This run uses the IHP SG13G2 PDK with a modified .lib file. The gates' delay, capacitance and power values were changed, so the results differ from those of the original IHP SG13G2. The other PDK files (.lef, .gds, wire RC) are unchanged.

`config.mk`:
```
export PLATFORM = ihp-sg13g2
export DESIGN_NAME = rect_sum_responder
export DESIGN_NICKNAME = d
export VERILOG_FILES = /design/src/rtl/rect_sum_responder.sv
export SDC_FILE = /design/constraint.sdc
export NUM_CORES = 1
export LEC_CHECK = 0
export BUFFER_PORTS_ARGS = -buffer_cell sg13g2_buf_4
export CORE_MARGIN = 20
export CORE_UTILIZATION = 54
export CTS_BUF_LIST = sg13g2_buf_16
export CTS_CLUSTER_DIAMETER = 40
export DETAILED_ROUTE_END_ITERATION = 6
export LIB_FILES = /design/modified/sg13g2_stdcell_typ_1p20V_25C.lib
export PLACE_DENSITY_LB_ADDON = 0.12
export SYNTH_ARGS = -nofsm -noshare
export SYNTH_HDL_FRONTEND = slang
export SYNTH_SLANG_ARGS = --single-unit
```
`constraint.sdc`:
```
create_clock -name clk -period 2.4 [get_ports clk]
set_clock_uncertainty 0.15 [all_clocks]
set_input_delay 0.24 -clock clk [delete_from_list [all_inputs] [get_ports clk]]
set_output_delay 0.24 -clock clk [all_outputs]
set_load 0.05 [all_outputs]
```
`src/rtl/rect_sum_responder.sv`:
```
// Rectangle-sum responder: answers one rectangle query at a time from an
// integral-image memory by combining corner words as D - B - C + A.
module rect_sum_responder #(
  parameter int SUM_WIDTH  = 24,
  parameter int IMG_WIDTH  = 64,
  parameter int IMG_HEIGHT = 64,
  parameter int ADDR_WIDTH = 12
) (
  input  logic                  clk,
  input  logic                  rst_n,
  input  logic [15:0]           query_x1,
  input  logic [15:0]           query_y1,
  input  logic [15:0]           query_x2,
  input  logic [15:0]           query_y2,
  input  logic                  query_valid,
  output logic [SUM_WIDTH-1:0]  rect_sum,
  output logic                  rect_sum_valid,
  output logic                  rect_err,
  output logic                  busy,
  output logic                  ii_rd_en,
  output logic [ADDR_WIDTH-1:0] ii_addr,
  input  logic [SUM_WIDTH-1:0]  ii_data
);

  // state   | meaning
  // IDLE    | waiting for query_valid; coordinates latched on acceptance
  // FETCH   | one corner read per cycle (D, B, C, A; absent corners skipped)
  // DRAIN   | last read's data arrives and is folded into the accumulator
  // RESP    | result registered onto the outputs together with the strobe
  // RELEASE | result held until the initiator drops query_valid
  typedef enum logic [2:0] {IDLE, FETCH, DRAIN, RESP, RELEASE} state_e;
  typedef enum logic [1:0] {TERM_D, TERM_B, TERM_C, TERM_A} term_e;

  localparam logic [16:0] IMG_W17 = 17'(IMG_WIDTH);
  localparam logic [16:0] IMG_H17 = 17'(IMG_HEIGHT);

  state_e                state_q, state_d;
  term_e                 step_q, step_d;
  logic [15:0]           x1_q, x1_d, y1_q, y1_d, x2_q, x2_d, y2_q, y2_d;
  logic [SUM_WIDTH-1:0]  acc_q, acc_d;
  logic [SUM_WIDTH-1:0]  rsum_q, rsum_d;
  logic                  rerr_q, rerr_d;
  logic                  valid_q, valid_d;
  logic                  err_q, err_d;
  logic                  hold_q, hold_d;
  logic                  pend_q, pend_d;
  logic                  pend_sub_q, pend_sub_d;

  logic                  q_illegal;
  logic [3:0]            need;
  logic                  nxt_found;
  term_e                 nxt_term;
  logic [15:0]           rd_x, rd_y;
  logic [ADDR_WIDTH-1:0] rd_addr;

  assign q_illegal = (query_x1 > query_x2) || (query_y1 > query_y2) ||
                     ({1'b0, query_x2} >= IMG_W17) || ({1'b0, query_y2} >= IMG_H17);

  // Corners on row -1 or column -1 contribute zero and are never read.
  assign need = {(x1_q != 16'd0) && (y1_q != 16'd0), x1_q != 16'd0, y1_q != 16'd0, 1'b1};

  always_comb begin
    nxt_found = 1'b0;
    nxt_term  = step_q;
    for (int k = 3; k >= 1; k--) begin
      if ((k > int'(step_q)) && need[k]) begin
        nxt_found = 1'b1;
        nxt_term  = term_e'(2'(k));
      end
    end
  end

  always_comb begin
    rd_x = x2_q;
    rd_y = y2_q;
    case (step_q)
      TERM_D: begin
        rd_x = x2_q;
        rd_y = y2_q;
      end
      TERM_B: begin
        rd_x = x2_q;
        rd_y = y1_q - 16'd1;
      end
      TERM_C: begin
        rd_x = x1_q - 16'd1;
        rd_y = y2_q;
      end
      default: begin
        rd_x = x1_q - 16'd1;
        rd_y = y1_q - 16'd1;
      end
    endcase
  end

  assign rd_addr = ADDR_WIDTH'(rd_y) * ADDR_WIDTH'(IMG_WIDTH) + ADDR_WIDTH'(rd_x);

  always_comb begin
    state_d    = state_q;
    step_d     = step_q;
    x1_d       = x1_q;
    y1_d       = y1_q;
    x2_d       = x2_q;
    y2_d       = y2_q;
    acc_d      = acc_q;
    rsum_d     = rsum_q;
    rerr_d     = rerr_q;
    valid_d    = 1'b0;
    err_d      = err_q;
    hold_d     = hold_q;
    pend_d     = 1'b0;
    pend_sub_d = 1'b0;
    ii_rd_en   = 1'b0;
    ii_addr    = '0;

    if (pend_q) begin
      acc_d = pend_sub_q ? (acc_q - ii_data) : (acc_q + ii_data);
    end

    case (state_q)
      IDLE: begin
        if (query_valid) begin
          x1_d    = query_x1;
          y1_d    = query_y1;
          x2_d    = query_x2;
          y2_d    = query_y2;
          acc_d   = '0;
          step_d  = TERM_D;
          err_d   = q_illegal;
          hold_d  = q_illegal;
          state_d = q_illegal ? RESP : FETCH;
        end
      end
      FETCH: begin
        ii_rd_en   = 1'b1;
        ii_addr    = rd_addr;
        pend_d     = 1'b1;
        pend_sub_d = (step_q == TERM_B) || (step_q == TERM_C);
        if (nxt_found) begin
          step_d = nxt_term;
        end else begin
          state_d = DRAIN;
        end
      end
      DRAIN: begin
        state_d = RESP;
      end
      RESP: begin
        // An illegal query waits one cycle here so its strobe lines up with
        // a zero-read legal query (no read pipeline to drain).
        if (hold_q) begin
          hold_d = 1'b0;
        end else begin
          rsum_d  = err_q ? '0 : acc_q;
          rerr_d  = err_q;
          valid_d = 1'b1;
          state_d = RELEASE;
        end
      end
      RELEASE: begin
        if (!query_valid) begin
          state_d = IDLE;
        end
      end
      default: begin
        state_d = IDLE;
      end
    endcase
  end

  always_ff @(posedge clk or negedge rst_n) begin
    if (!rst_n) begin
      state_q    <= IDLE;
      step_q     <= TERM_D;
      x1_q       <= '0;
      y1_q       <= '0;
      x2_q       <= '0;
      y2_q       <= '0;
      acc_q      <= '0;
      rsum_q     <= '0;
      rerr_q     <= 1'b0;
      valid_q    <= 1'b0;
      err_q      <= 1'b0;
      hold_q     <= 1'b0;
      pend_q     <= 1'b0;
      pend_sub_q <= 1'b0;
    end else begin
      state_q    <= state_d;
      step_q     <= step_d;
      x1_q       <= x1_d;
      y1_q       <= y1_d;
      x2_q       <= x2_d;
      y2_q       <= y2_d;
      acc_q      <= acc_d;
      rsum_q     <= rsum_d;
      rerr_q     <= rerr_d;
      valid_q    <= valid_d;
      err_q      <= err_d;
      hold_q     <= hold_d;
      pend_q     <= pend_d;
      pend_sub_q <= pend_sub_d;
    end
  end

  assign rect_sum       = rsum_q;
  assign rect_err       = rerr_q;
  assign rect_sum_valid = valid_q;
  assign busy           = (state_q != IDLE);

endmodule

```
`ihp-sg13g2_excerpts/config.mk`:
```
# Some lines of ihp-sg13g2/config.mk
# The design's config.mk overrides what is set with ?=.
export DONT_USE_CELLS += \
sg13g2_lgcp_1 \
sg13g2_sighold \
sg13g2_slgcp_1 \
sg13g2_dfrbp_2
export IO_PLACER_V ?= Metal2
export IO_PLACER_H ?= Metal3
export MIN_ROUTING_LAYER    ?= Metal2
export MAX_ROUTING_LAYER    ?= Metal5
```
`ihp-sg13g2_excerpts/tech.lef`:
```
# Some lines of ihp-sg13g2/lef/sg13g2_tech.lef
LAYER Metal1
  TYPE ROUTING ;
  DIRECTION HORIZONTAL ;
  PITCH 0.42 ;
  WIDTH 0.16 ;
END Metal1
LAYER Metal2
  TYPE ROUTING ;
  DIRECTION VERTICAL ;
  PITCH 0.48 ;
  WIDTH 0.20 ;
END Metal2
LAYER Metal3
  TYPE ROUTING ;
  DIRECTION HORIZONTAL ;
  PITCH 0.42 ;
  WIDTH 0.20 ;
END Metal3
LAYER Metal4
  TYPE ROUTING ;
  DIRECTION VERTICAL ;
  PITCH 0.48 ;
  WIDTH 0.20 ;
END Metal4
LAYER Metal5
  TYPE ROUTING ;
  DIRECTION HORIZONTAL ;
  PITCH 0.42 ;
  WIDTH 0.20 ;
END Metal5
# Some lines of ihp-sg13g2/lef/sg13g2_stdcell.lef
SITE CoreSite
  CLASS CORE ;
  SIZE 0.48 BY 3.78 ;
END CoreSite
```
`ihp-sg13g2_excerpts/setRC.tcl`:
```
# Some lines of ihp-sg13g2/setRC.tcl
# kohm/um and pF/um, for estimates until the routed wires are extracted.
set_layer_rc -layer Metal2 -resistance 2.53519E-03 -capacitance 1.69121E-04
set_layer_rc -layer Metal3 -resistance 1.54329E-03 -capacitance 1.82832E-04
set_layer_rc -layer Metal4 -resistance 6.31424E-04 -capacitance 1.66454E-04
set_layer_rc -layer Metal5 -resistance 6.84051E-04 -capacitance 8.57431E-05
set_wire_rc -signal -resistance 2.07259E-03 -capacitance 1.73072E-04
set_wire_rc -clock -resistance 2.48603E-03 -capacitance 1.44812E-04
```
`ihp-sg13g2_excerpts/modified/cells.lib`:
```
/* modified .lib: these are not the original PDK's values */
/* Excerpt of the modified library that the flow read. It holds, for a selection of cell families,
   the type with the most instances after synthesis (run 1). It also covers part of the worst setup
   path after layout (run 1). Delay tables are given for some arcs of that path, cut to the rows and
   columns near its slews and loads. Where several tables fit an arc's edges, the slowest sets its
   delay; tables that set no delay on this path are left out. Further tables are examples, with
   their first few index points only. Other cells, attributes and tables are omitted. */
/* /design/modified/sg13g2_stdcell_typ_1p20V_25C.lib (modified) */
library (sg13g2_stdcell_typ_1p20V_25C) {
  delay_model : table_lookup;
  capacitive_load_unit (1,pf);
  leakage_power_unit : "1pW";
  time_unit : "1ns";
  voltage_unit : "1V";
  nom_voltage : 1.2;
  power_lut_template (POWER_7x7ds1) {
    variable_1 : input_transition_time;
    variable_2 : total_output_net_capacitance;
  }
  lu_table_template (TIMING_DELAY_7x7ds1) {
    variable_1 : input_net_transition;
    variable_2 : total_output_net_capacitance;
  }
  power_lut_template (passive_POWER_7x1ds1) {
    variable_1 : input_transition_time;
  }
  cell (sg13g2_a21oi_1) {
    area : 9.072;
    cell_leakage_power : 178.584;
    pin (Y) {
      direction : "output";
      function : "!((A1*A2)+B1)";
    }
    pin (A1) {
      direction : "input";
      capacitance : 0.00340573;
      rise_capacitance : 0.00337409;
      fall_capacitance : 0.00343737;
    }
    pin (A2) {
      direction : "input";
      capacitance : 0.00344592;
      rise_capacitance : 0.00349828;
      fall_capacitance : 0.00339357;
    }
    pin (B1) {
      direction : "input";
      capacitance : 0.00325247;
      rise_capacitance : 0.00333214;
      fall_capacitance : 0.0031728;
    }
  }
  cell (sg13g2_a221oi_1) {
    area : 14.5152;
    pin (Y) {
      direction : "output";
      function : "!((A1*A2)+(B1*B2)+C1)";
      timing () {
        related_pin : "B2";
        timing_sense : negative_unate;
        timing_type : combinational;
        when : "(A1 * !A2 * B1 * !C1)";
        cell_fall (TIMING_DELAY_7x7ds1) {
          index_1 ("0.0186, 0.0966");
          index_2 ("0.001, 0.0234, 0.039");
          values ( \
            "0.0478912, 0.138775, 0.200593", \
            "0.0768065, 0.174835, 0.237136" \
          );
        }
      }
    }
    pin (A1) {
      direction : "input";
      capacitance : 0.0033522;
      rise_capacitance : 0.00332361;
      fall_capacitance : 0.00338079;
    }
    pin (A2) {
      direction : "input";
      capacitance : 0.00339279;
      rise_capacitance : 0.00344736;
      fall_capacitance : 0.00333823;
    }
    pin (B1) {
      direction : "input";
      capacitance : 0.00330472;
      rise_capacitance : 0.00329532;
      fall_capacitance : 0.00331412;
    }
    pin (B2) {
      direction : "input";
      capacitance : 0.00341327;
      rise_capacitance : 0.00348633;
      fall_capacitance : 0.00334021;
    }
    pin (C1) {
      direction : "input";
      capacitance : 0.00322717;
      rise_capacitance : 0.00331471;
      fall_capacitance : 0.00313963;
    }
  }
  cell (sg13g2_and2_1) {
    area : 9.072;
    cell_leakage_power : 140.362;
    pin (X) {
      direction : "output";
      function : "(A*B)";
    }
    pin (A) {
      direction : "input";
      capacitance : 0.00284767;
      rise_capacitance : 0.00284969;
      fall_capacitance : 0.00284563;
    }
    pin (B) {
      direction : "input";
      capacitance : 0.00284045;
      rise_capacitance : 0.00290024;
      fall_capacitance : 0.00278067;
    }
  }
  cell (sg13g2_and3_1) {
    area : 12.7008;
    pin (X) {
      direction : "output";
      function : "(A*B*C)";
      timing () {
        related_pin : "B";
        timing_sense : positive_unate;
        timing_type : combinational;
        cell_fall (TIMING_DELAY_7x7ds1) {
          index_1 ("0.0186, 0.0966, 0.174");
          index_2 ("0.001, 0.0234");
          values ( \
            "0.0492433, 0.092475", \
            "0.0768735, 0.120891", \
            "0.0950722, 0.140369" \
          );
        }
      }
    }
    pin (A) {
      direction : "input";
      capacitance : 0.00284001;
      rise_capacitance : 0.00283203;
      fall_capacitance : 0.00284797;
    }
    pin (B) {
      direction : "input";
      capacitance : 0.00281614;
      rise_capacitance : 0.00286331;
      fall_capacitance : 0.00276896;
    }
    pin (C) {
      direction : "input";
      capacitance : 0.00282518;
      rise_capacitance : 0.0028858;
      fall_capacitance : 0.00276455;
    }
  }
  cell (sg13g2_buf_1) {
    area : 7.2576;
    cell_leakage_power : 122.452;
    pin (X) {
      direction : "output";
      function : "A";
    }
    pin (A) {
      direction : "input";
      capacitance : 0.00239919;
      rise_capacitance : 0.00243029;
      fall_capacitance : 0.00236809;
    }
  }
  cell (sg13g2_buf_2) {
    area : 9.072;
    pin (X) {
      direction : "output";
      function : "A";
      timing () {
        related_pin : "A";
        timing_sense : positive_unate;
        timing_type : combinational;
        cell_rise (TIMING_DELAY_7x7ds1) {
          index_1 ("0.0186, 0.0966");
          index_2 ("0.001, 0.0468, 0.078");
          values ( \
            "0.0364444, 0.0820313, 0.110479", \
            "0.0607805, 0.10707, 0.135486" \
          );
        }
      }
    }
    pin (A) {
      direction : "input";
      capacitance : 0.00277642;
      rise_capacitance : 0.00282278;
      fall_capacitance : 0.00273005;
    }
  }
  cell (sg13g2_dfrbpq_1) {
    area : 48.9888;
    cell_leakage_power : 469.675;
    pin (Q) {
      direction : "output";
      function : "IQ";
      timing () {
        related_pin : "CLK";
        timing_sense : non_unate;
        timing_type : rising_edge;
        cell_rise (TIMING_DELAY_7x7ds1) {
          index_1 ("0.0186, 0.0966, 0.174");
          index_2 ("0.001, 0.0234");
          values ( \
            "0.12036, 0.170598", \
            "0.14929, 0.199971", \
            "0.169055, 0.219643" \
          );
        }
      }
    }
    pin (CLK) {
      direction : "input";
      capacitance : 0.00318513;
      rise_capacitance : 0.00341475;
      fall_capacitance : 0.00291724;
      internal_power () {
        rise_power (passive_POWER_7x1ds1) {
          index_1 ("0.0186, 0.0966, 0.174");
          values ( \
            "0.0111573, 0.0107671, 0.0107938" \
          );
        }
      }
    }
    pin (D) {
      direction : "input";
      capacitance : 0.00163256;
      rise_capacitance : 0.00162096;
      fall_capacitance : 0.00164418;
    }
    pin (RESET_B) {
      direction : "input";
      capacitance : 0.00584966;
      rise_capacitance : 0.00586108;
      fall_capacitance : 0.00584014;
    }
    ff (IQ,IQN) {
      clear : "RESET_B'";
      clocked_on : "CLK";
      next_state : "D";
    }
  }
  cell (sg13g2_inv_1) {
    area : 5.4432;
    cell_leakage_power : 61.1131;
    pin (Y) {
      direction : "output";
      function : "!(A)";
      timing () {
        related_pin : "A";
        timing_sense : negative_unate;
        timing_type : combinational;
        cell_rise (TIMING_DELAY_7x7ds1) {
          index_1 ("0.0186, 0.0966");
          index_2 ("0.001, 0.0234");
          values ( \
            "0.01748, 0.0721624", \
            "0.0338584, 0.108272" \
          );
        }
      }
    }
    pin (A) {
      direction : "input";
      capacitance : 0.00321154;
      rise_capacitance : 0.0032695;
      fall_capacitance : 0.0031536;
    }
  }
  cell (sg13g2_mux2_1) {
    area : 18.144;
    cell_leakage_power : 300.534;
    pin (X) {
      direction : "output";
      function : "(!S*A0)+(S*A1)";
      timing () {
        related_pin : "S";
        timing_sense : negative_unate;
        timing_type : combinational;
        when : "(A0 * !A1)";
        cell_rise (TIMING_DELAY_7x7ds1) {
          index_1 ("0.0186, 0.0966");
          index_2 ("0.001, 0.0234");
          values ( \
            "0.127118, 0.203284", \
            "0.163749, 0.24003" \
          );
        }
      }
    }
    pin (A0) {
      direction : "input";
      capacitance : 0.00294738;
      rise_capacitance : 0.00299239;
      fall_capacitance : 0.00290236;
    }
    pin (A1) {
      direction : "input";
      capacitance : 0.00305769;
      rise_capacitance : 0.00310251;
      fall_capacitance : 0.00301286;
    }
    pin (S) {
      direction : "input";
      capacitance : 0.00535333;
      rise_capacitance : 0.00540239;
      fall_capacitance : 0.00530427;
    }
  }
  cell (sg13g2_nand2_1) {
    area : 7.2576;
    cell_leakage_power : 134.055;
    pin (Y) {
      direction : "output";
      function : "!(A*B)";
    }
    pin (A) {
      direction : "input";
      capacitance : 0.00372285;
      rise_capacitance : 0.00377666;
      fall_capacitance : 0.00366904;
    }
    pin (B) {
      direction : "input";
      capacitance : 0.00384177;
      rise_capacitance : 0.00399388;
      fall_capacitance : 0.00368966;
    }
  }
  cell (sg13g2_nand4_1) {
    area : 10.8864;
    pin (Y) {
      direction : "output";
      function : "!(A*B*C*D)";
      timing () {
        related_pin : "A";
        timing_sense : negative_unate;
        timing_type : combinational;
        cell_fall (TIMING_DELAY_7x7ds1) {
          index_1 ("0.0966, 0.174");
          index_2 ("0.001, 0.0234, 0.039");
          values ( \
            "0.0782868, 0.253331, 0.368917", \
            "0.0956008, 0.28458, 0.400894" \
          );
        }
      }
    }
    pin (A) {
      direction : "input";
      capacitance : 0.00370363;
      rise_capacitance : 0.00374419;
      fall_capacitance : 0.00366306;
    }
    pin (B) {
      direction : "input";
      capacitance : 0.00388334;
      rise_capacitance : 0.004008;
      fall_capacitance : 0.00375866;
    }
    pin (C) {
      direction : "input";
      capacitance : 0.0039075;
      rise_capacitance : 0.00404856;
      fall_capacitance : 0.00376644;
    }
    pin (D) {
      direction : "input";
      capacitance : 0.00386915;
      rise_capacitance : 0.00402644;
      fall_capacitance : 0.00371187;
    }
  }
  cell (sg13g2_nor2_1) {
    area : 7.2576;
    cell_leakage_power : 81.265;
    pin (Y) {
      direction : "output";
      function : "!(A+B)";
      timing () {
        related_pin : "A";
        timing_sense : negative_unate;
        timing_type : combinational;
        cell_rise (TIMING_DELAY_7x7ds1) {
          index_1 ("0.0186, 0.0966");
          index_2 ("0.001, 0.0234, 0.039");
          values ( \
            "0.0272661, 0.112396, 0.170752", \
            "0.0426469, 0.132626, 0.191179" \
          );
        }
      }
    }
    pin (A) {
      direction : "input";
      capacitance : 0.00319271;
      rise_capacitance : 0.00316279;
      fall_capacitance : 0.00322264;
    }
    pin (B) {
      direction : "input";
      capacitance : 0.00306501;
      rise_capacitance : 0.00314241;
      fall_capacitance : 0.00298761;
    }
  }
  cell (sg13g2_o21ai_1) {
    area : 9.072;
    cell_leakage_power : 250.747;
    pin (Y) {
      direction : "output";
      function : "!((A1+A2)*B1)";
      timing () {
        related_pin : "A1";
        timing_sense : negative_unate;
        timing_type : combinational;
        cell_rise (TIMING_DELAY_7x7ds1) {
          index_1 ("0.0186, 0.0966");
          index_2 ("0.001, 0.0234, 0.039");
          values ( \
            "0.0494627, 0.165484, 0.244928", \
            "0.0705577, 0.189464, 0.269117" \
          );
        }
      }
      internal_power () {
        related_pin : "B1";
        rise_power (POWER_7x7ds1) {
          index_1 ("0.0186, 0.0966, 0.174");
          index_2 ("0.001, 0.0234, 0.039");
          values ( \
            "0.00182971, 0.00238457, 0.00237633", \
            "0.00166401, 0.00212956, 0.00217166", \
            "0.00182421, 0.00197327, 0.00212059" \
          );
        }
      }
    }
    pin (A1) {
      direction : "input";
      capacitance : 0.00340527;
      rise_capacitance : 0.00349882;
      fall_capacitance : 0.00331171;
    }
    pin (A2) {
      direction : "input";
      capacitance : 0.00337401;
      rise_capacitance : 0.00356282;
      fall_capacitance : 0.0031852;
    }
    pin (B1) {
      direction : "input";
      capacitance : 0.00324173;
      rise_capacitance : 0.00333262;
      fall_capacitance : 0.00315084;
    }
  }
  cell (sg13g2_or2_1) {
    area : 9.072;
    cell_leakage_power : 133.278;
    pin (X) {
      direction : "output";
      function : "(A+B)";
    }
    pin (A) {
      direction : "input";
      capacitance : 0.00278969;
      rise_capacitance : 0.00277901;
      fall_capacitance : 0.00280035;
    }
    pin (B) {
      direction : "input";
      capacitance : 0.00259575;
      rise_capacitance : 0.00265432;
      fall_capacitance : 0.00253716;
    }
  }
  cell (sg13g2_or3_1) {
    area : 12.7008;
    pin (X) {
      direction : "output";
      function : "(A+B+C)";
      timing () {
        related_pin : "A";
        timing_sense : positive_unate;
        timing_type : combinational;
        cell_fall (TIMING_DELAY_7x7ds1) {
          index_1 ("0.0186, 0.0966, 0.174");
          index_2 ("0.001, 0.0234");
          values ( \
            "0.148921, 0.232858", \
            "0.17917, 0.263281", \
            "0.200286, 0.285722" \
          );
        }
      }
    }
    pin (A) {
      direction : "input";
      capacitance : 0.00293148;
      rise_capacitance : 0.00294344;
      fall_capacitance : 0.00291954;
    }
    pin (B) {
      direction : "input";
      capacitance : 0.00285622;
      rise_capacitance : 0.00289775;
      fall_capacitance : 0.00281469;
    }
    pin (C) {
      direction : "input";
      capacitance : 0.00271548;
      rise_capacitance : 0.00282431;
      fall_capacitance : 0.00260666;
    }
  }
  cell (sg13g2_xnor2_1) {
    area : 14.5152;
    cell_leakage_power : 315.523;
    pin (Y) {
      direction : "output";
      function : "!(A^B)";
      timing () {
        related_pin : "A";
        timing_sense : non_unate;
        timing_type : combinational;
        cell_rise (TIMING_DELAY_7x7ds1) {
          index_1 ("0.0186, 0.0966");
          index_2 ("0.001, 0.0234, 0.039");
          values ( \
            "0.0391652, 0.134219, 0.19897", \
            "0.0589952, 0.15738, 0.222393" \
          );
        }
      }
      internal_power () {
        related_pin : "B";
        rise_power (POWER_7x7ds1) {
          index_1 ("0.0186, 0.0966");
          index_2 ("0.001, 0.0234");
          values ( \
            "0.0093865, 0.00934749", \
            "0.00898861, 0.00917464" \
          );
        }
      }
    }
    pin (A) {
      direction : "input";
      capacitance : 0.00494718;
      rise_capacitance : 0.00497638;
      fall_capacitance : 0.00491797;
    }
    pin (B) {
      direction : "input";
      capacitance : 0.00447771;
      rise_capacitance : 0.00449646;
      fall_capacitance : 0.00445897;
    }
  }
}
```
# results with the modified .lib
# Word level (Yosys, flattened, before mapping)
# Index checks and enable logic that the tools add are counted.
[op_classes]
n_addsub = 5
magnitude_cmp = 7
eq_ne = 12
mux = 29
bitwise = 1
reduce_logical = 22
[ops]
columns = ["operator", "count"]
rows = [
  ["$mux W24", 5],
  ["$ge A16 B7 Y1 const B", 2],
  ["$gt A16 B16 Y1", 2],
  ["$reduce_bool A16 Y1", 2],
  ["$add A24 B24 Y24", 1],
  ["$mux W12", 2],
  ["$sub A24 B24 Y24", 1],
  ["$pmux W3 S5", 1],
  ["$add A12 B12 Y12", 1],
  ["$mux W2", 6],
  ["$mux W3", 4],
  ["$sub A12 B1 Y12 const B", 1],
  ["$ne A2 B2 Y1 const B", 5],
  ["$mux W1", 8],
  ["$reduce_and A4 Y1", 2],
  ["$eq A3 B2 Y1 const B", 2],
  ["$mux W6", 1],
  ["$reduce_and A2 Y1", 3],
  ["$sub A6 B1 Y6 const B", 1],
  ["$gt A2 B2 Y1 const A", 2],
  ["$logic_and A1 B1 Y1", 4],
  ["$logic_or A1 B1 Y1", 4],
  ["$ne A4 B4 Y1 const B", 1],
  ["$pmux W2 S2", 1],
  ["other kinds (12)", 14],
]
[totals]
reg_bits = 109
input_bits = 91
output_inout_bits = 40
word_cells = 90

# Logic depth before layout (Yosys ltp)
# Gate-level depths: netlist (run 1).
[logic_depth]
ltp_word = 8
mapped_depth = 18
mapped_depth_nobuf = 14

# Worst setup path after synthesis (run 1)
# OpenSTA, ideal clock, no wires.
[synth_path]
kind = "input to register"
startpoint = "input ii_data[1]"
endpoint = "register acc_q[23]"
setup_time_ps = 102
arrival_time_ps = 2156
required_time_ps = 2148
setup_slack_ps = -8
cell_stages = 16
path_buffers = 2
cell_sequence = "buf_8 or3_1 a221oi_1 buf_2 nand4_1 a21oi_2 a21o_2 a221oi_1 or4_1 nand3_1 nand4_1 nand3_1 nand4_1 nand4_1 mux2_1 nand4_1"
[synth_via]
elab_chain_cells = 5
word_cells_on_any_way = 6
classes_between = "add/sub (2); mux (4)"
[synth_lines]
columns = ["item", "line", "text"]
rows = [
  ["start, declared", "22", "input logic [SUM_WIDTH-1:0] ii_data"],
  ["$add A24 B24 Y24 or $sub A24 B24 Y24 (tied branches)", "117", "acc_d = pend_sub_q ? (acc_q - ii_data) : (acc_q + ii_data);"],
  ["$mux W24 (*)", "117", ""],
  ["$mux W24 (*)", "116", "if (pend_q) begin"],
  ["$mux W24", "122", "if (query_valid) begin"],
  ["$mux W24 (*)", "120", "case (state_q)"],
  ["named net acc_d[23]", "40", "logic [SUM_WIDTH-1:0] acc_q, acc_d;"],
  ["end signal, assigned", "179", "acc_q <= '0;"],
  ["end signal, assigned", "194", "acc_q <= acc_d;"],
  ["end, declared", "40", ""],
]
# The timed path passes the listed nets; every way through them passes the cells marked *.
# A chain may end at the register's enable or synchronous reset.

# Worst setup path in the final report (run 1)
# Same ends and word-level chain as after synthesis.

# Cells and area after synthesis (run 1), for the excerpt's cell types
[synth_cell_usage]
columns = ["cell_type", "count", "area_um2"]
rows = [
  ["nor2_1", 112, 812.9],
  ["dfrbpq_1", 109, 5339.8],
  ["o21ai_1", 109, 988.8],
  ["a21oi_1", 88, 798.3],
  ["nand2_1", 85, 616.9],
  ["xnor2_1", 81, 1175.7],
  ["buf_1", 75, 544.3],
  ["mux2_1", 49, 889.1],
  ["inv_1", 47, 255.8],
  ["nand4_1", 24, 261.3],
  ["and2_1", 20, 181.4],
  ["a221oi_1", 16, 232.2],
  ["buf_2", 11, 99.8],
  ["or2_1", 10, 90.7],
  ["or3_1", 8, 101.6],
  ["and3_1", 4, 50.8],
  ["types not in the excerpt (18)", 282, 3081.8],
  ["all cells", 1130, 15521.3],
]

# Worst setup path after layout (run 1), arc by arc
# With extracted wires. A load is pins plus wire; the timer also models wire resistance, so a delay can differ from the table's value at that load.
[layout_launch]
kind = "input to register"
port_arrival_ns = 0.2400
[layout_arcs]
columns = ["cell_type", "arc", "edges", "input_wire_delay_ns", "input_transition_ns", "fanout", "output_load_pF", "arc_delay_ns", "t_out_ns"]
rows = [
  ["buf_4", "A to X", "fall to fall", 0.0002, 0.0004, 3, 0.0130, 0.0402, 0.2805],
  ["or3_1", "A to X", "fall to fall", 0.0001, 0.0156, 1, 0.0062, 0.1670, 0.4476],
  ["a221oi_1", "B1 to Y", "fall to rise", 0.0001, 0.0472, 2, 0.0093, 0.1725, 0.6201],
  ["nand4_1", "A to Y", "rise to fall", 0.0001, 0.1705, 1, 0.0086, 0.1583, 0.7786],
  ["a21oi_2", "A2 to Y", "fall to rise", 0.0001, 0.1349, 2, 0.0087, 0.1065, 0.8852],
  ["a21o_2", "B1 to X", "rise to rise", 0.0001, 0.0673, 2, 0.0123, 0.0930, 0.9782],
  ["a221oi_1", "B2 to Y", "rise to fall", 0.0002, 0.0408, 1, 0.0033, 0.0658, 1.0442],
  ["buf_2", "A to X", "fall to fall", 0.0000, 0.0658, 2, 0.0124, 0.0640, 1.1082],
  ["or4_1", "A to X", "fall to fall", 0.0002, 0.0211, 1, 0.0069, 0.2354, 1.3438],
  ["buf_2", "A to X", "fall to fall", 0.0001, 0.0597, 4, 0.0172, 0.0663, 1.4102],
  ["nand3_1", "A to Y", "fall to rise", 0.0002, 0.0254, 2, 0.0084, 0.0464, 1.4567],
  ["buf_1", "A to X", "rise to rise", 0.0001, 0.0525, 2, 0.0088, 0.0566, 1.5134],
  ["nand4_1", "B to Y", "rise to fall", 0.0000, 0.0294, 1, 0.0030, 0.0851, 1.5985],
  ["buf_1", "A to X", "fall to fall", 0.0000, 0.0747, 2, 0.0117, 0.0670, 1.6654],
  ["nand2_1", "A to Y", "fall to rise", 0.0003, 0.0299, 1, 0.0038, 0.0320, 1.6978],
  ["buf_2", "A to X", "rise to rise", 0.0000, 0.0291, 5, 0.0246, 0.0630, 1.7608],
  ["nand4_1", "C to Y", "rise to fall", 0.0003, 0.0388, 1, 0.0038, 0.1014, 1.8625],
  ["and3_1", "B to X", "fall to fall", 0.0000, 0.0836, 2, 0.0134, 0.0964, 1.9589],
  ["mux2_1", "S to X", "fall to rise", 0.0002, 0.0390, 1, 0.0064, 0.1551, 2.1141],
  ["nand4_1", "B to Y", "rise to fall", 0.0001, 0.0479, 1, 0.0024, 0.0867, 2.2009],
]
[layout_path_end]
arrival_time_ns = 2.2009
required_time_ns = 2.2902
setup_slack_ns = 0.0892

# results with the modified .lib
==> impl_metrics.json, run 1 <==
{
  "synthesis.area_per_instance_um2": 13.7,
  "setup_viol": 0,
  "ctsRootBufferMaster": "sg13g2_buf_16",
  "vias": 8369,
  "io_buffers": 130,
  "final_period_minus_worst_setup_slack_ns": 2.31,
  "filler_cell_count": 1507,
  "layout.cell_area.non_filler_um2": 18700,
  "required_time_reported_for_the_critical_path_endpoint_ns": 2.29,
  "chipWidth_um": 210,
  "num_tap_cells": 0,
  "grt_first_pass_wirelength_mm": 52.9,
  "place_congestion": 0.559,
  "initial_core_util_pct": 55.2,
  "netlist_top_cells_area": "sg13g2_dfrbpq_1 (34%), sg13g2_xnor2_1 (7.6%), sg13g2_o21ai_1 (6.4%), sg13g2_mux2_1 (5.7%), sg13g2_nor2_1 (5.2%)",
  "globalRouteOverflowTotal": 0,
  "achievable-frequency_mhz": 433,
  "failed_checks": "max-fanout violations",
  "regToRegEndpoint": "acc_q[23]$_DFF_PN0_",
  "post_dp_cell_area_um2": 17900,
  "synth-simple-area-share_pct": 26.9,
  "timing.critical_path.fanout_max": 5,
  "hold_path_depth": 2,
  "max_ir_drop_vdd_mv": 12.5,
  "synth_compound_area_share_pct": 16.6,
  "die_y_um": 210,
  "drt-vias-per-instance": 6.17,
  "max-clock-path-buffers": 2,
  "fp.dieArea_um2": 43900,
  "tritoncts": "done",
  "worst-r2r-cell-count": 19,
  "grt_pass1_vias": 8381,
  "synthXorXnorAreaFrac_pct": 9.26,
  "worst_setup_hold_path_clk_slew_ns": 0.02,
  "detail_route.drc_violations": 0,
  "worstSetupStartpointType": "input pin",
  "multiInputGateArea_um2": 9180,
  "synth_comb_area_leader": "simple AND/OR/NAND/NOR gates",
  "final_hold_viol_count": 0,
  "total_global_route_track_usage_pct": 10.1,
  "ctsHtreeMaxLevel": 4,
  "area.sequential_um2": 5340,
  "share_of_synthesized_area_occupied_by_flip_flops_and_latches_pct": 34.4,
  "power.density_nw_per_um2": 638,
  "ioPinCount": 131,
  "timing.reg2reg.setup_slack_ns": 0.13,
  "critical_path_arrival_ns": 2.20,
  "number_of_antenna_violations_at_the_first_check_in_global_routing": 0,
  "floorplan.rows": 44,
  "drive_above_1_share_pct": 13.0,
  "synth.yosys.warnings": 1,
  "netlist_instances": 1130,
  "yosys.area.top_type_share_pct": 34.4,
  "whs_endpoint": "rect_sum[16]$_DFFE_PN0P_",
  "drt-pass1-iter-count": 5,
  "synth_area_um2": 15500,
  "synth_seq_cells": 109,
  "hold_path.startpoint": "rect_sum[16]$_DFFE_PN0P_",
  "reg2reg_from": "acc_q[0]$_DFF_PN0_",
  "number_of_nets_in_the_finished_design": 1446,
  "setup.worst_path.end_class": "register",
  "cts_inserted_buffers": 17,
  "final_max_slew_viol_count": 0,
  "routed_wire_length_per_instance_um": 24.5,
  "final_min_period_over_clock_period_pct": 96.3,
  "ant_nets": 0,
  "drv_fanout": 1,
  "synth.net_count": 1221,
  "clkLatencyLatePin_ns": 0.14,
  "areaGrowthSynthToFinish_pct": 20.6,
  "static_leakage_nw": 785,
  "detail_route.wirelength_mm": 33.3,
  "cts_hold_buf": 0,
  "timing.hold.worst.class": "register to register",
  "diodes": 0,
  "max_cap_viol_count": 0,
  "grt_max_degree": 17,
  "yosys.cell_types.count": 34,
  "synthDominantAreaCellType": "sg13g2_dfrbpq_1",
  "post_synth_mux_area_share_pct": 6.22,
  "core_region_area_um2": 28100,
  "place_worst_setup_slack_ns": -0.0828,
  "cts.sinks": 109,
  "criticalPathCategory": "input pin to register",
  "fin_setup_tns_ns": 0,
  "result_of_the_run": "complete, but fails checks",
  "final.hold.worst_slack_ns": 0.0684,
  "max_slew.worst_pin.slew_ns": 0.425,
  "dp_hpwl_mm": 27.0,
  "final_util_pct": 66.6,
  "drt_iter0_markers": 552,
  "timing.slew.headroom_pct": 83.0,
  "final.setup.worst_slack_ns": 0.0893
}
-- metal layers --
layer	vias to the layer above	wire [um]	track usage, %
Metal2	3755	17400	25.4
Metal3	178	14700	15.7
Metal4	4	1150	0.402
Metal5	-	37	0
Metal1	4432	-	-
-- kinds of logic after synthesis --
kind of cell,Yosys count
xor+xnor,99
simple gates,471
flops,109
mux,51
compound gates,260
buf+inv,140
-- synthesized netlist by cell type --
cell,n
sg13g2_nor4_2,2
sg13g2_a21oi_1,88
sg13g2_a21o_1,21
sg13g2_or2_1,10
sg13g2_nor3_2,1
sg13g2_a21oi_2,2
sg13g2_and4_1,5
sg13g2_nand2b_1,47
sg13g2_xnor2_1,81
sg13g2_nor4_1,21
sg13g2_nand2_1,85
sg13g2_mux2_1,49
sg13g2_o21ai_1,109
sg13g2_nand3b_1,6
sg13g2_nand4_1,24
sg13g2_xor2_1,18
sg13g2_nor3_1,45
sg13g2_nor2_1,112
sg13g2_nor2b_1,38
sg13g2_mux4_1,2
sg13g2_or4_1,9
sg13g2_and3_1,4
sg13g2_a21o_2,1
sg13g2_and2_1,20
sg13g2_a221oi_1,16
sg13g2_buf_8,3
sg13g2_or3_1,8
sg13g2_buf_4,4
sg13g2_buf_1,75
sg13g2_nand3_1,34
sg13g2_dfrbpq_1,109
sg13g2_inv_1,47
sg13g2_a22oi_1,23
sg13g2_buf_2,11
-- cell usage in the layout (no fill, tap or decap), types with 8 or more instances in the layout --
cell type and instances:
sg13g2_buf_1 151, sg13g2_buf_4 133, sg13g2_nor2_1 111, sg13g2_o21ai_1 109, sg13g2_dfrbpq_1 108, sg13g2_a21oi_1 86, sg13g2_nand2_1 85, sg13g2_xnor2_1 81
sg13g2_inv_1 50, sg13g2_mux2_1 49, sg13g2_nand2b_1 47, sg13g2_nor3_1 44, sg13g2_nor2b_1 38, sg13g2_nand3_1 34, sg13g2_nand4_1 24, sg13g2_a22oi_1 23
sg13g2_a21o_1 21, sg13g2_nor4_1 21, sg13g2_and2_1 20, sg13g2_xor2_1 18, sg13g2_buf_16 17, sg13g2_a221oi_1 16, sg13g2_buf_2 15, sg13g2_or2_1 10
sg13g2_or4_1 9, sg13g2_or3_1 8
-- worst max-delay path: stages --
cell and delay (ns):
sg13g2_buf_4 0.04, sg13g2_or3_1 0.17, sg13g2_a221oi_1 0.17, sg13g2_nand4_1 0.16, sg13g2_a21oi_2 0.11, sg13g2_a21o_2 0.09, sg13g2_a221oi_1 0.07, sg13g2_buf_2 0.06
sg13g2_or4_1 0.24, sg13g2_buf_2 0.07, sg13g2_nand3_1 0.05, sg13g2_buf_1 0.06, sg13g2_nand4_1 0.09, sg13g2_buf_1 0.07, sg13g2_nand2_1 0.03, sg13g2_buf_2 0.06
sg13g2_nand4_1 0.10, sg13g2_and3_1 0.10, sg13g2_mux2_1 0.16, sg13g2_nand4_1 0.09
-- flip-flops by register name (all words and copies together), names as in the netlist --
name,flops
rect_sum_valid,1
y2_q,6
rect_sum,24
x2_q,12
err_q,1
x1_q,16
acc_q,24
y1_q,16
pend_sub_q,1
pend_q,1
state_q,3
rect_err,1
hold_q,1
step_q,2
-- through the flow --
stage | std cells | total power, mW
floorplan | 1130 | 8.15
global placement | 1331 | 9.77
detailed placement | 1331 | 9.85
CTS | 1351 | 11.9
global route | 1356 | 12.6
finish | 1356 | 11.9
-- power breakdown --
part | internal (mW) | switching (mW)
Clock | 1.48 | 0.557
Sequential | 3.64 | 0.481
Combinational | 2.91 | 2.88
-- worst max-delay path by stage --
stage,start,to,depth (start not counted)
floorplan,ii_data[1],acc_q[23]$_DFF_PN0_,16
detailed placement,ii_data[1],acc_q[23]$_DFF_PN0_,20
global route,ii_data[1],acc_q[23]$_DFF_PN0_,21
global placement,ii_data[1],acc_q[23]$_DFF_PN0_,19
finish,ii_data[1],acc_q[23]$_DFF_PN0_,20
CTS,ii_data[1],acc_q[23]$_DFF_PN0_,20
-- final cells by class --
| type | count | area share (%) |
|---|---|---|
| Clock buffer | 17 | 4.12 |
| Clock inverter | 3 | 0.0872 |
| Inverter | 47 | 1.37 |
| Multi-Input combinational cell | 881 | 49.0 |
| Sequential cell | 109 | 28.5 |
| Timing Repair Buffer | 299 | 16.9 |
-- what timing repair did --
item | in CTS | in global routing
gates resized for setup | 0 | 8
setup endpoints to repair | 0 | 3
setup buffers | 0 | 5
Power figures use the tool's default switching activity.
==> run 2: changes to the inputs <==
Settings changed: CORE_MARGIN 20 to unset, CORE_UTILIZATION 54 to 55.
Clock period 2.4 ns to 2.15 ns, I/O delays scaled along.
# results with the modified .lib
==> run 2 against run 1 <==
The flow finishes with violations (max-fanout violations, negative setup slack). Critical endpoint unchanged. Global-route usage is 0.82 points higher. Cell count up 7.7%. Setup slack worse by 0.24 ns. Combinational power increased by 22%. Flip-flop and latch count is the same. Count of clock-buffer cells in the layout unchanged.
==> impl_metrics.json, run 2 (synthesized netlist as in run 1, its figures left out) <==
{
  "routed_wire_length_per_instance_um": 23.1,
  "core_region_area_um2": 27900,
  "total_global_route_track_usage_pct": 10.9,
  "crit_chain": "buf_4, or3_1, a221oi_1, buf_1, nand4_1, a21oi_2, a21o_2, a221oi_1, buf_2, or4_1, buf_4, nand3_1, nand4_1, buf_2, nand3_1, buf_2, buf_8, nand4_1, and3_1, mux2_1, nand4_1",
  "vias": 8838,
  "achievable-frequency_mhz": 435,
  "chipWidth_um": 203,
  "grt_setup_unrepaired": "yes",
  "criticalPathCategory": "input pin to register",
  "required_time_reported_for_the_critical_path_endpoint_ns": 2.03,
  "drt_iter0_markers": 611,
  "p_sw_mw": 4.54,
  "detail_route.drc_violations": 0,
  "tritoncts": "done",
  "fp.dieArea_um2": 41200,
  "max_ir_drop_vdd_mv": 11.5,
  "grt_pass1_vias": 8983,
  "cts.sinks": 109,
  "share_of_power_burned_in_registers_pct": 32.9,
  "timing.critical_path.fanout_max": 4,
  "diodes": 0,
  "cp_slowest_cell": "sg13g2_or4_1",
  "failed_checks": "max-fanout violations, negative setup slack",
  "setup_viol": 2,
  "worstSetupStartpointType": "input pin",
  "setup.worst_path.end_class": "register",
  "grt_max_degree": 17,
  "fin_setup_tns_ns": -0.258,
  "sw_frac_of_total_pct": 32.6,
  "final_period_minus_worst_setup_slack_ns": 2.30,
  "globalRouteOverflowTotal": 0,
  "crit_buf_inv": 7,
  "static_leakage_nw": 725,
  "number_of_nets_in_the_finished_design": 1551,
  "critical_path_arrival_ns": 2.18,
  "areaGrowthSynthToFinish_pct": 27.0,
  "final_hold_viol_count": 0,
  "power_frac_comb_pct": 50.8,
  "worst_setup_hold_path_clk_slew_ns": 0.02,
  "clkLatencyLatePin_ns": 0.14,
  "die_y_um": 203,
  "final_min_period_over_clock_period_pct": 107,
  "power.density_nw_per_um2": 708,
  "dp_hpwl_mm": 26.8,
  "timing.slew.headroom_pct": 88.7,
  "max_cap_viol_count": 0,
  "cts_inserted_buffers": 17,
  "grt_first_pass_wirelength_mm": 54.4,
  "detail_route.wirelength_mm": 33.7,
  "drive_above_1_share_pct": 14.4,
  "ant_nets": 0,
  "io_buffers": 130,
  "max-clock-path-buffers": 2,
  "floorplan.rows": 44,
  "result_of_the_run": "complete, but fails checks",
  "number_of_antenna_violations_at_the_first_check_in_global_routing": 0,
  "final.setup.worst_slack_ns": -0.148,
  "ctsHtreeMaxLevel": 4,
  "max_slew.worst_pin.slew_ns": 0.284,
  "most_common_cell_after_layout_fill_and_taps_aside": "sg13g2_buf_1",
  "drt-pass1-iter-count": 4,
  "place_congestion": 0.572,
  "design_power_total_mw": 14.0,
  "filler_cell_count": 1387,
  "timing.critical_path.max_delay_family": "simple AND/OR/NAND/NOR gates",
  "drt-vias-per-instance": 6.05,
  "final_max_slew_viol_count": 0,
  "p_clk_share_pct": 16.3,
  "drv_fanout": 1,
  "ctsRootBufferMaster": "sg13g2_buf_16",
  "timing.critical_path.mode_cell": "sg13g2_nand4_1",
  "timing.hold.worst.class": "input pin to register",
  "final_cell_mix": "sg13g2_buf_1 (238), sg13g2_buf_4 (135), sg13g2_nor2_1 (111)",
  "intPower_mw": 9.41,
  "num_tap_cells": 0,
  "initial_core_util_pct": 55.7,
  "ioPinCount": 131,
  "max_stage_delay_ns": 0.23
}
==> run 2: power by group through the flow <==
stage	Combinational (mW)	Clock, mW	Sequential [mW]
finish	7.09	2.28	4.59
global route	7.65	2.36	4.68
CTS	6.81	2.30	4.59
detailed placement	6.62	0	4.60
global placement	6.53	0	4.58
floorplan	4.56	0	4.54
==> run 2: metrics by stage <==
stage               setup WS [ns]  cells  cell area (um2)  util, %  hold WS [ns]
CTS                       -0.0719   1453            19500     70.1        0.0412
floorplan                  -0.192   1130            15500        -        0.0560
global route               -0.266   1461            19700     70.7        0.0495
finish                     -0.148   1461            19700     70.7        0.0596
global placement           -0.253   1408            18500     66.3        0.0638
detailed placement         -0.302   1408            18500     66.3        0.0669
==> run 2: routing by layer <==
metal | part of all wire, % | wire length (um) | track usage, % | vias to the layer above
Metal1 | - | - | - | 4645
Metal2 | 53 | 17800 | 28.0 | 3942
Metal3 | 43 | 14500 | 16.7 | 246
Metal4 | 3.9 | 1320 | 0.238 | 5
Metal5 | 0.14 | 46 | 0 | -
==> run 2: final cells by class <==
type	count	area, um2	share of cell area, %
Multi-Input combinational cell	881	9260	47.0
Sequential cell	109	5340	27.1
Timing Repair Buffer	404	4060	20.6
Clock buffer	17	771	3.91
Inverter	47	256	1.30
Clock inverter	3	16.3	0.0829
==> run 2: worst paths after layout <==
path	start	to	slack [ns]	cells past startpoint
setup / recovery	ii_data[1]	acc_q[23]$_DFF_PN0_	-0.15	21
hold / removal	query_y1[0]	y1_q[0]$_DFFE_PN0P_	0.06	3
setup reg to reg	pend_sub_q$_DFF_PN0_	acc_q[23]$_DFF_PN0_	-0.13	21
hold reg to reg	rect_sum[15]$_DFFE_PN0P_	rect_sum[15]$_DFFE_PN0P_	0.07	2
max in group asynchronous	rst_n	rect_sum[22]$_DFFE_PN0P_	1.28	4
min in group asynchronous	rst_n	x1_q[4]$_DFFE_PN0P_	0.08	1
==> run 2: tightest hold or removal path, cell delays in order <==
cell	delay, ns
sg13g2_buf_4	0.04
sg13g2_nand2_1	0.03
sg13g2_o21ai_1	0.03
==> run 2: repair_timing <==
action / in CTS / in global routing
gates resized for setup: 12 / 24
setup buffers: 25 / 20
setup endpoints to repair: 4 / 8
pin swaps: 18 / 35
hold buffers: 0 / 0
==> run 3: changes to the inputs <==
Clock period 2.15 ns to 2.2 ns, I/O delays scaled along.
# results with the modified .lib
==> run 3 against run 2 <==
The flow still finishes with violations (max-fanout violations, negative setup slack). Via count grew 1.2%. Critical path depth unchanged. Setup slack improved by 0.052 ns. Count of clock-buffer cells in the layout is the same. Critical endpoint unchanged. Largest power group unchanged.
==> impl_metrics.json, run 3 (synthesized netlist as in run 1, its figures left out) <==
{
  "result_of_the_run": "complete, but fails checks",
  "failed_checks": "max-fanout violations, negative setup slack",
  "detail_route.wirelength_mm": 34.4,
  "crit_chain": "buf_16, or4_1, buf_4, nand3_1, buf_1, a21oi_2, o21ai_1, a21o_2, a221oi_1, buf_2, or4_1, buf_4, nand3_1, nand4_1, buf_2, nand3_1, buf_4, nand4_1, and3_1, mux2_1, nand4_1",
  "sw_frac_of_total_pct": 32.9,
  "max_ir_drop_vdd_mv": 16.4,
  "power_frac_comb_pct": 50.3,
  "fp.dieArea_um2": 41200,
  "fin_setup_tns_ns": -0.166,
  "diodes": 0,
  "layout.cell_area.non_filler_um2": 19600,
  "setup_viol": 2,
  "critical_path_arrival_ns": 2.18,
  "final_min_period_over_clock_period_pct": 104,
  "routed_wire_length_per_instance_um": 23.8,
  "ctsHtreeMaxLevel": 4,
  "final_util_pct": 70.4,
  "startpoint": "ii_data[0]",
  "cp_slowest_cell": "sg13g2_or4_1",
  "total_global_route_track_usage_pct": 10.9,
  "final_period_minus_worst_setup_slack_ns": 2.30,
  "floorplan.rows": 44,
  "final_max_slew_viol_count": 0,
  "setup.worst_path.end_class": "register",
  "core_region_area_um2": 27900,
  "globalRouteOverflowTotal": 0,
  "ant_nets": 0,
  "post_dp_cell_area_um2": 18400,
  "reg2reg_from": "acc_q[0]$_DFF_PN0_",
  "ctsRootBufferMaster": "sg13g2_buf_16",
  "max_slew.worst_pin.slew_ns": 0.324,
  "drv_fanout": 1,
  "cts.sinks": 109,
  "place_worst_setup_slack_ns": -0.234,
  "p_sw_mw": 4.45,
  "grt_first_pass_wirelength_mm": 54.1,
  "drive_above_1_share_pct": 14.6,
  "worst_setup_hold_path_clk_slew_ns": 0.02,
  "drt-vias-per-instance": 6.17,
  "most_common_cell_after_layout_fill_and_taps_aside": "sg13g2_buf_1",
  "grt_max_degree": 17,
  "numPlacedInstances": 1402,
  "timing.hold.worst.class": "input pin to register",
  "grt_setup_unrepaired": "yes",
  "design_power_total_mw": 13.5,
  "worstSetupStartpointType": "input pin",
  "intPower_mw": 9.07,
  "ioPinCount": 131,
  "max_cap_viol_count": 0,
  "areaGrowthSynthToFinish_pct": 26.4,
  "final.hold.worst_slack_ns": 0.0650,
  "power.density_nw_per_um2": 689,
  "hold_path.startpoint": "query_y1[0]",
  "final_cell_mix": "sg13g2_buf_1 (226), sg13g2_buf_4 (137), sg13g2_nor2_1 (112)",
  "share_of_power_burned_in_registers_pct": 33.2,
  "clkLatencyLatePin_ns": 0.14,
  "drt-pass1-iter-count": 5,
  "io_buffers": 130,
  "num_tap_cells": 0,
  "chipWidth_um": 203,
  "detail_route.drc_violations": 0,
  "vias": 8943,
  "static_leakage_nw": 726,
  "p_clk_share_pct": 16.5,
  "dp_hpwl_mm": 27.4,
  "timing.slew.headroom_pct": 87.1,
  "drt_iter0_markers": 738,
  "tritoncts": "done",
  "post_layout_nonfiller_instances": 1449,
  "criticalPathCategory": "input pin to register",
  "grt_pass1_vias": 8825,
  "cts_hold_buf": 0,
  "number_of_antenna_violations_at_the_first_check_in_global_routing": 0,
  "max-clock-path-buffers": 2,
  "number_of_nets_in_the_finished_design": 1539,
  "required_time_reported_for_the_critical_path_endpoint_ns": 2.09,
  "place_congestion": 0.572,
  "die_y_um": 203,
  "initial_core_util_pct": 55.7,
  "timing.critical_path.fanout_max": 5,
  "max_stage_delay_ns": 0.23,
  "achievable-frequency_mhz": 436,
  "final_hold_viol_count": 0,
  "cts_inserted_buffers": 17,
  "final.setup.worst_slack_ns": -0.0962
}
run 3: worst paths after layout:
check | end | slack, ns | depth (start not counted)
setup / recovery | acc_q[23]$_DFF_PN0_ | -0.1 | 21
hold / removal | y1_q[0]$_DFFE_PN0P_ | 0.06 | 3
setup reg to reg | acc_q[23]$_DFF_PN0_ | -0.04 | 19
hold reg to reg | rect_sum[19]$_DFFE_PN0P_ | 0.06 | 2
max in group asynchronous | rect_sum[21]$_DFFE_PN0P_ | 1.27 | 5
min in group asynchronous | x1_q[0]$_DFFE_PN0P_ | 0.08 | 1
run 3: timing repair:
| item | 4_1_cts | 5_1_grt |
|---|---|---|
| setup buffers | 7 | 21 |
| setup endpoints to repair | 3 | 5 |
| pin swaps | 12 | 39 |
| resized for setup | 9 | 28 |
run 3: area by class of cell:
type | count | area, um2
multi-input cells | 881 | 9260
flip-flops and latches | 109 | 5340
fillers | 1407 | 8240
clock buffers | 17 | 771
inverters | 47 | 256
clock inverters | 3 | 16.3
repair buffers | 392 | 3980
run 3: routing by layer:
layer / global-route usage (%) / routed length, um / up-vias
Metal5: 0 / 0 / -
Metal4: 0.227 / 1570 / 2
Metal3: 17.0 / 15000 / 284
Metal2: 27.6 / 17900 / 4035
Metal1: - / - / 4622
run 3: power groups by stage:
| stage | combinational [mW] | sequential (mW) | clock (mW) |
|---|---|---|---|
| floorplan | 4.46 | 4.44 | 0 |
| global placement | 6.35 | 4.47 | 0 |
| detailed placement | 6.44 | 4.48 | 0 |
| CTS | 6.55 | 4.48 | 2.26 |
| global route | 7.32 | 4.57 | 2.32 |
| finish | 6.80 | 4.48 | 2.23 |
run 3: critical path: cells and delay by family:
| kind | cells | cell delay (ns) |
|---|---|---|
| buf+inv | 7 | 0.43 |
| compound gates | 4 | 0.38 |
| simple gates | 9 | 1.00 |
| mux | 1 | 0.15 |
